**config.mk**
```make
export PLATFORM = ihp-sg13g2
export DESIGN_NAME = muldiv_sequencer
export DESIGN_NICKNAME = d
export VERILOG_FILES = /design/src/rtl/muldiv_sequencer_pkg.sv /design/src/rtl/muldiv_div_core.sv /design/src/rtl/muldiv_sequencer.sv
export SDC_FILE = /design/constraint.sdc
export NUM_CORES = 2
export LEC_CHECK = 0
export BUFFER_PORTS_ARGS = -buffer_cell sg13g2_buf_4
export CORE_MARGIN = 30
export CORE_UTILIZATION = 55
export DETAILED_ROUTE_END_ITERATION = 8
export GPL_TIMING_DRIVEN = 1
export PLACE_DENSITY = 0.7
export RECOVER_POWER = 100
export SLEW_MARGIN = 0
export SYNTH_ARGS = -nofsm -noshare
export SYNTH_HDL_FRONTEND = slang
export SYNTH_SLANG_ARGS = --single-unit
```
**constraint.sdc**
```tcl
create_clock -name clk -period 7.2 [get_ports clk]
set_clock_uncertainty 0.05 [all_clocks]
set_input_delay 2.16 -clock clk [delete_from_list [all_inputs] [get_ports clk]]
set_output_delay 2.16 -clock clk [all_outputs]
set_load 0.02 [all_outputs]
```
**src/rtl/muldiv_sequencer_pkg.sv**
```systemverilog
// Shared definitions for the M-extension sequencer: func3 encodings, FSM states, divider iteration count.
package muldiv_sequencer_pkg;

  localparam logic [2:0] F3_MUL    = 3'b000;
  localparam logic [2:0] F3_MULH   = 3'b001;
  localparam logic [2:0] F3_MULHSU = 3'b010;
  localparam logic [2:0] F3_MULHU  = 3'b011;
  localparam logic [2:0] F3_DIV    = 3'b100;
  localparam logic [2:0] F3_DIVU   = 3'b101;
  localparam logic [2:0] F3_REM    = 3'b110;
  localparam logic [2:0] F3_REMU   = 3'b111;

  localparam int DIV_ITERS  = 32;
  localparam int ITER_CNT_W = 6;
  localparam logic [ITER_CNT_W-1:0] LAST_ITER = ITER_CNT_W'(DIV_ITERS - 1);

  typedef enum logic [1:0] {
    IDLE,
    MUL,
    DIV,
    DONE
  } state_t;

  // DIV and REM are the signed divide ops (func3[0] clear).
  function automatic logic is_signed_div(input logic [1:0] f3_lo);
    return !f3_lo[0];
  endfunction

endpackage

```
**src/rtl/muldiv_div_core.sv**
```systemverilog
// Restoring radix-2 divider on unsigned magnitudes: one quotient bit per step, 32 steps after init.
// quo_next/rem_next expose the step result so the caller can capture the final values on the last step.
module muldiv_div_core
  import muldiv_sequencer_pkg::*;
#(
  parameter int XLEN = 32
) (
  input  logic            clk,
  input  logic            rst,
  input  logic            init,
  input  logic            step,
  input  logic [XLEN-1:0] dividend,
  input  logic [XLEN-1:0] divisor,
  output logic            last,
  output logic [XLEN-1:0] quo_next,
  output logic [XLEN-1:0] rem_next
);

  logic [XLEN-1:0]       quo;
  logic [XLEN-1:0]       rem;
  logic [XLEN-1:0]       dvs;
  logic [ITER_CNT_W-1:0] cnt;
  logic [XLEN:0]         shifted;
  logic [XLEN:0]         diff;
  logic                  fits;

  // rem < divisor always holds, so the shifted partial remainder fits in XLEN+1 bits
  // and the top bit of the difference acts as the borrow.
  assign shifted  = {rem, quo[XLEN-1]};
  assign diff     = shifted - {1'b0, dvs};
  assign fits     = !diff[XLEN];
  assign rem_next = fits ? diff[XLEN-1:0] : shifted[XLEN-1:0];
  assign quo_next = {quo[XLEN-2:0], fits};
  assign last     = (cnt == LAST_ITER);

  always_ff @(posedge clk) begin
    if (rst) begin
      quo <= '0;
      rem <= '0;
      dvs <= '0;
      cnt <= '0;
    end else if (init) begin
      quo <= dividend;
      rem <= '0;
      dvs <= divisor;
      cnt <= '0;
    end else if (step) begin
      quo <= quo_next;
      rem <= rem_next;
      cnt <= cnt + 1'b1;
    end
  end

endmodule

```
**src/rtl/muldiv_sequencer.sv**
```systemverilog
// RV32M multiply/divide sequencer: MUL ops done at t+2, DIV ops at t+33; stall_req holds IF/ID/EX until DONE.
// MULDIV_EARLY_OUT_EN: divide-by-zero and signed overflow bypass the divider and finish at t+1.
module muldiv_sequencer
  import muldiv_sequencer_pkg::*;
#(
  parameter int XLEN = 32
) (
  input  logic            clk,
  input  logic            rst,
  input  logic            start,
  input  logic [2:0]      func3,
  input  logic [XLEN-1:0] src1,
  input  logic [XLEN-1:0] src2,
  input  logic            flush,
  output logic            stall_req,
  output logic            busy,
  output logic            done,
  output logic [XLEN-1:0] result
);

  localparam logic [XLEN-1:0] MOST_NEG = {1'b1, {(XLEN-1){1'b0}}};

  function automatic logic div_special(input logic [1:0] op_lo, input logic [XLEN-1:0] a,
                                       input logic [XLEN-1:0] b);
    return (b == '0) || (is_signed_div(op_lo) && (a == MOST_NEG) && (b == '1));
  endfunction

  function automatic logic [XLEN-1:0] div_special_res(input logic [1:0] op_lo,
                                                      input logic [XLEN-1:0] a,
                                                      input logic [XLEN-1:0] b);
    if (b == '0) return op_lo[1] ? a : '1;
    return op_lo[1] ? '0 : MOST_NEG;
  endfunction

  state_t          state, state_next;
  logic [1:0]      op;
  logic [XLEN-1:0] opa, opb;
  logic            accept;
  logic            in_neg1, in_neg2, neg1, neg2;
  logic [XLEN-1:0] dividend_mag, divisor_mag;
  logic            div_last;
  logic [XLEN-1:0] quo_raw, rem_raw, quo_fix, rem_fix, div_res;
  logic [2*XLEN-1:0] a_ext, b_ext, prod;
  logic [XLEN-1:0] mul_res;

  assign accept = (state == IDLE) && start && !flush;

  // Magnitudes are taken from the live operands so the divider loads on the accept edge.
  assign in_neg1      = is_signed_div(func3[1:0]) && src1[XLEN-1];
  assign in_neg2      = is_signed_div(func3[1:0]) && src2[XLEN-1];
  assign dividend_mag = in_neg1 ? -src1 : src1;
  assign divisor_mag  = in_neg2 ? -src2 : src2;

  muldiv_div_core #(.XLEN(XLEN)) u_div_core (
    .clk      (clk),
    .rst      (rst),
    .init     (accept && func3[2]),
    .step     (state == DIV),
    .dividend (dividend_mag),
    .divisor  (divisor_mag),
    .last     (div_last),
    .quo_next (quo_raw),
    .rem_next (rem_raw)
  );

  assign neg1    = is_signed_div(op) && opa[XLEN-1];
  assign neg2    = is_signed_div(op) && opb[XLEN-1];
  assign quo_fix = (neg1 ^ neg2) ? -quo_raw : quo_raw;
  assign rem_fix = neg1 ? -rem_raw : rem_raw;
  assign div_res = div_special(op, opa, opb) ? div_special_res(op, opa, opb)
                                             : (op[1] ? rem_fix : quo_fix);

  // rs1 is signed for MUL/MULH/MULHSU, rs2 only for MULH; low product bits ignore signedness.
  assign a_ext   = {{XLEN{(op != 2'b11) && opa[XLEN-1]}}, opa};
  assign b_ext   = {{XLEN{(op == 2'b01) && opb[XLEN-1]}}, opb};
  assign prod    = a_ext * b_ext;
  assign mul_res = (op == 2'b00) ? prod[XLEN-1:0] : prod[2*XLEN-1:XLEN];

`ifdef MULDIV_EARLY_OUT_EN
  logic special_in;
  assign special_in = div_special(func3[1:0], src1, src2);
`endif

  always_ff @(posedge clk) begin
    if (rst) begin
      state <= IDLE;
      op    <= '0;
      opa   <= '0;
      opb   <= '0;
    end else begin
      state <= state_next;
      if (accept) begin
        op  <= func3[1:0];
        opa <= src1;
        opb <= src2;
      end
    end
  end

  // result only moves on the edge into DONE, so it holds steady everywhere else.
  always_ff @(posedge clk) begin
    if (rst) begin
      result <= '0;
    end else if (!flush) begin
      if (state == MUL) begin
        result <= mul_res;
      end else if ((state == DIV) && div_last) begin
        result <= div_res;
      end
`ifdef MULDIV_EARLY_OUT_EN
      else if (accept && func3[2] && special_in) begin
        result <= div_special_res(func3[1:0], src1, src2);
      end
`endif
    end
  end

  always_comb begin
    state_next = state;
    busy       = 1'b0;
    done       = 1'b0;
    stall_req  = 1'b0;
    case (state)
      IDLE: begin
        stall_req = start && !flush;
        if (start) begin
          if (!func3[2]) begin
            state_next = MUL;
          end
`ifdef MULDIV_EARLY_OUT_EN
          else if (special_in) begin
            state_next = DONE;
          end
`endif
          else begin
            state_next = DIV;
          end
        end
      end
      MUL: begin
        busy       = 1'b1;
        stall_req  = 1'b1;
        state_next = DONE;
      end
      DIV: begin
        busy      = 1'b1;
        stall_req = 1'b1;
        if (div_last) state_next = DONE;
      end
      DONE: begin
        done       = !flush;
        state_next = IDLE;
      end
      default: state_next = IDLE;
    endcase
    if (flush) state_next = IDLE;
  end

endmodule

```
# After elaboration in Yosys (flattened, before gate mapping)
# Cells that the tools add are included.
dict set report classes {
  add_sub_neg 6
  mul 1
  n_eq_ne 10
  muxes 24
  n_bitwise 2
  reduce_logical 28
}
# op count
set ops {}
lappend ops {{$mux W32} 16}
lappend ops {{$neg A32 Y32} 4}
lappend ops {{$eq A32 B32 Y1 const B} 2}
lappend ops {{$mul A33 B33 Y64} 1}
lappend ops {{$sub A33 B32 Y33} 1}
lappend ops {{$logic_not A32 Y1} 1}
lappend ops {{$logic_and A1 B1 Y1} 13}
lappend ops {{$pmux W2 S4} 1}
lappend ops {{$add A6 B1 Y6 const B} 1}
lappend ops {{$eq A6 B5 Y1 const B} 1}
lappend ops {{$mux W2} 3}
lappend ops {{$ne A2 B2 Y1 const B} 3}
lappend ops {{$reduce_or A2 Y1} 3}
lappend ops {{$eq A2 B1 Y1 const B} 2}
lappend ops {{$eq A2 B2 Y1 const B} 2}
lappend ops {{$logic_not A1 Y1} 4}
lappend ops {{$logic_not A2 Y1} 2}
lappend ops {{$reduce_and A2 Y1} 2}
lappend ops {{$reduce_bool A2 Y1} 2}
lappend ops {{$mux W1} 3}
lappend ops {{$pmux W1 S2} 1}
lappend ops {{$logic_or A1 B1 Y1} 1}
lappend ops {{$not A1 Y1} 1}
lappend ops {{$xor A1 B1 Y1} 1}
dict set report word_totals {
  regBits 202
  input_bits 71
  out_inout_bits 35
  word_cells 80
}

# Longest topological paths before layout
dict set report depth {
  depth_word 8
  mapped_depth 51
  mapped_depth_nobuf 38
}

# Cells and area by module
# Synthesis repeated with hierarchy kept, for this count alone.
dict set report hier_totals {
  cells_unflattened 12075
  hier_area_um2 131378.9
}
# mod n_inst cells_each area_each_um2 seq_area_each_um2
set by_module_without_submodules {}
lappend by_module_without_submodules {muldiv_sequencer 1 11081 118280.9 4898.9}
lappend by_module_without_submodules {muldiv_div_core 1 994 13098.0 4996.9}

# Worst setup path before layout
# Ideal clock, no wire load.
dict set report synth_timing {
  kind {reg-to-reg}
  startpoint {reg opa[6]}
  endpoint {reg result[29]}
  setup_ns 0.119
  arrival_time_ns 5.268
  required_time_ns 7.031
  slack_ns 1.763
  stages_incl_launch_ff 46
  path_buffers 7
  period_less_slack_ns 5.437
  cell_sequence {dfrbpq_1 > buf_16 > buf_4 > nand2_1 > o21ai_1 > buf_1 > nand2_1 > a21oi_1 > xnor2_1 > xnor2_1 > xnor2_1 > mux2_1 > buf_8 > a221oi_1 > nor4_2 > xnor2_1 > xor2_1 > and3_1 > [... 10 more ...] > nor2b_1 > buf_4 > or4_1 > a221oi_1 > buf_2 > a21o_1 > a21oi_2 > o21ai_1 > a21o_1 > a21oi_2 > a21oi_2 > a21o_1 > o21ai_1 > a22oi_1 > or2_1 > and3_1 > a221oi_1 > a21o_1}
}
dict set report synth_via {
  elab_chain_len 7
  word_cells_on_any_way 9
  cone_classes {mul: 1; eq/ne: 1; mux: 4; reduce/logical: 3}
}
# item line
set synth_rtl {}
lappend synth_rtl {{from (decl)} muldiv_sequencer.sv:37} ;# logic [XLEN-1:0] opa, opb;
lappend synth_rtl {{from (signal assigned)} muldiv_sequencer.sv:94} ;# opa <= src1;
lappend synth_rtl {{parallel branches: the longest is 6 deep, another holds $mul A33 B33 Y64} --}
lappend synth_rtl {{$mux W32 (*)} muldiv_sequencer.sv:105} ;# if (state == MUL) begin
lappend synth_rtl {{to (signal assigned)} muldiv_sequencer.sv:106} ;# result <= mul_res;
lappend synth_rtl {{to (signal assigned)} muldiv_sequencer.sv:108} ;# result <= div_res;
lappend synth_rtl {{to (decl)} muldiv_sequencer.sv:18} ;# output logic [XLEN-1:0] result
# Mark *: on every way between the ends. The select of a mux whose other input is x is not followed.
# A chain may end at the register's enable or synchronous reset.

# Worst setup path after layout
dict set report layout_timing {
  startpoint {reg opb[4]}
  endpoint {reg result[30]}
}
dict set report layout_via {
  elab_chain_len 6
  word_cells_on_any_way 11
  cone_classes {mul: 1; eq/ne: 1; mux: 6; reduce/logical: 3}
}
# item line
set layout_rtl {}
lappend layout_rtl {{from (decl)} muldiv_sequencer.sv:37}
lappend layout_rtl {{from (signal assigned)} muldiv_sequencer.sv:95} ;# opb <= src2;
lappend layout_rtl {{parallel branches: the longest is 5 deep, another holds $mul A33 B33 Y64} --}
lappend layout_rtl {{$mux W32 (*)} muldiv_sequencer.sv:105}
# Marks and branches as above.

==> impl_metrics.tcl <==
set metrics [dict create \
    status "finished, final reports clean" \
    arrival_ns 6.92 \
    port_buffers 105 \
    max_freq_mhz 146.3 \
    cts_root_buf "buf_16" \
    drv_cap 0 \
    yosys.area.top_type "xnor2_1" \
    first_iter_violations 6006 \
    p_sw_mw 1.811 \
    ant_nets 0 \
    min_period_ns 6.834 \
    reg2reg_slack_ns 0.37 \
    fin_ws_ns 0.3659 \
    min-delay-start "u_div_core.cnt[5]$_SDFFE_PP0P_" \
    slew_viol_final 0 \
    cpLargestDelayFamily "compound AO/OA/AOI/OAI gates" \
    synth_area_per_cell_um2 10.97 \
    fin_nets 11491 \
    ys_seq_elements 202 \
    yosysWarnings 1 \
    path_common_cell "o21ai_1" \
    min_path_type "reg -> reg" \
    synth_cell_type_count 42 \
    die_y_um 537.7 \
    finalCritPeriodShare_pct 94.92 \
    grt_pass1_vias 67633 \
    synth_common_cells "nand2_1, xnor2_1, o21ai_1, nor2_1, buf_1" \
    core-area_um2 227200 \
    synth_ff_type "dfrbpq_1" \
    r2r_start "opb[4]$_SDFFE_PP0P_" \
    via_per_inst 6.515 \
    dieWidth_um 537.7 \
    netlist_instances 11441 \
    ys_seq_area_share_pct 7.886 \
    relSlewSlack_pct 69.75 \
    finalSetupTns_ns 0 \
    track_usage_pct 13.75 \
    crit_path_max_fanout 8 \
    hold_viol_final 0 \
    yosys-top-cells-area "xnor2_1, nand2_1, dfrbpq_1" \
    post-place-ws_ns 0.03325 \
    first_pass_iters 5 \
    fin_util_pct 53.77 \
    grt_antenna_before_repair 2 \
    reg2regPathDepth 45 \
    worst-setup-path-type "reg -> reg" \
    slowest_stage "xnor2_1" \
    grt_pass1_wl_mm 474.0 \
    switching_share_pct 37.58 \
    tightest_slew_ns 0.7585 \
    drive_gt1_share_pct 3.100 \
    clock-sinks 202 \
    required_ns 7.28 \
    p_seq_share_pct 34.0 \
    boundaryPins 106 \
    finalPower_mw 4.817 \
    min_to "u_div_core.cnt[5]$_SDFFE_PP0P_" \
    r2r_end "result[30]$_SDFFE_PP0P_" \
    rows 126 \
    critical_path_buf_inv_count 8 \
    num_vias 74418 \
    synth_area_um2 125500 \
    holdPathStages 2 \
    die-area_um2 289100 \
    worstSkewPairLatency_ns 0.27 \
    rsz0062_at_grt "true" \
    crit_path_start_kind "flip-flop" \
    grt_max_degree 9 \
    wirelength_mm 323.2 \
    numCtsBuffers 31 \
    slowest_delay_ns 0.27 \
    n_tap_cell 0 \
    p_int_mw 3.000 \
    clockBufferDepth 3 \
    yosysTopAreaCellShare_pct 20.94 \
    cp-end-kind "flip-flop" \
    finalSetupViolations 0 \
    fanout_violations 0 \
    yosysMostFrequentCell "nand2_1" \
    hpwl_mm 276.7 \
    grt-ovfl-total 0 \
    start_util_pct 55.23 \
    place_congestion 0.5780 \
    hold_buffers 0 \
    clockPowerShare_pct 22.2 \
    ir_drop_mv 7.039 \
    powerDensity_nw_per_um2 39.43 \
    post_drt_wl_per_cell_um 28.29 \
    drc 0 \
    htree_levels 2 \
    leakagePower_nw 6967 \
    clkTransAtPathRegs_ns 0.03 \
    p_comb_share_pct 43.8 \
    area_growth_syn_to_layout_pct -2.646 \
    cts_tree "done" \
]
[kinds of logic (layout without fill, tap and decap cells)]
logic type,Yosys count,count (layout),synth area share [%]
AOI/OAI and AO/OA,2481,2481,19.54
xor gates and xnor gates,2417,2417,27.96
buffers and inverters,1630,1409,13.50
DFF,202,202,7.886
muxes,31,31,0.4482
other,1,203,0.005783
and+or+nand+nor,4679,4679,30.66
[cells in the final DEF (no fill, tap or decap), types with 103 or more instances in the layout]
cell type,count
nor3_1,174
nand2_1,2005
a221oi_1,103
buf_1,878
tiehi,202
a21o_1,256
buf_2,144
nand4_1,200
and2_1,297
nand3_1,156
a21oi_1,793
nor2_1,953
xnor2_1,1810
or2_1,251
o21ai_1,1047
inv_1,255
nor2b_1,154
nand2b_1,216
dfrbpq_1,186
a22oi_1,263
xor2_1,607
[final cells by class]
| type | count | area, µm² |
|---|---|---|
| Timing Repair Buffer | 1114 | 9087 |
| Tie cell | 202 | 1466 |
| Sequential cell | 202 | 9925 |
| Antenna cell | 1 | 5.443 |
| Fill cell | 13974 | 105100 |
| Multi-Input combinational cell | 9608 | 98720 |
| Clock buffer | 34 | 1542 |
| Inverter | 261 | 1435 |
[sequential cells by signal, summed over array words and instances, names as in the netlist]
register,flops
u_div_core.dvs,32
opa,32
state,2
opb,32
result,32
op,2
u_div_core.rem,32
u_div_core.quo,32
u_div_core.cnt,6
[worst max-delay path by stage]
stage	start	endpoint	slack (ns)	cells after the start
finish	opb[4]$_SDFFE_PP0P_	result[30]$_SDFFE_PP0P_	0.37	45
global route	opb[4]$_SDFFE_PP0P_	result[30]$_SDFFE_PP0P_	-0.09	45
CTS	opb[4]$_SDFFE_PP0P_	result[30]$_SDFFE_PP0P_	0.01	42
detailed placement	opb[4]$_SDFFE_PP0P_	result[30]$_SDFFE_PP0P_	0.03	42
global placement	opb[4]$_SDFFE_PP0P_	result[30]$_SDFFE_PP0P_	0.24	42
floorplan	opa[6]$_SDFFE_PP0P_	result[29]$_SDFFE_PP0P_	1.76	45
[layer usage]
metal | GRT usage (%) | vias to the layer above | routed length, µm | share of wire, %
Metal5 | 0.1447 | - | 1815 | 0.56
Metal4 | 1.770 | 126 | 32850 | 10
Metal3 | 22.87 | 3803 | 145400 | 45
Metal2 | 31.09 | 33586 | 143100 | 44
Metal1 | - | 36903 | - | -
[what timing repair did]
item                       4_1_cts  5_1_grt
setup endpoints to repair        1       10
resized for setup                0       63
setup buffers                    0      159
pin swaps                        1       98
[through the flow]
step,std cells,instance area (µm²),hold WS (ns)
floorplan,11642,127000,0.2265
global placement,11228,119400,0.2367
detailed placement,11228,119400,0.2431
CTS,11262,120900,0.2500
global route,11421,122200,0.2558
finish,11422,122200,0.2502
[worst min-delay path, cell delays in order, from the launching register on]
cell and delay (ns):
dfrbpq_1 0.17, nand2_1 0.04, a21oi_1 0.05
[power groups by stage]
stage | Clock (mW) | Combinational [mW] | Sequential (mW)
finish | 1.07 | 2.11 | 1.64
global route | 1.10 | 2.28 | 1.64
CTS | 1.06 | 2.03 | 1.64
detailed placement | 0 | 2.02 | 1.65
global placement | 0 | 1.98 | 1.65
floorplan | 0 | 1.63 | 1.60
Power figures use the tool's default switching activity.
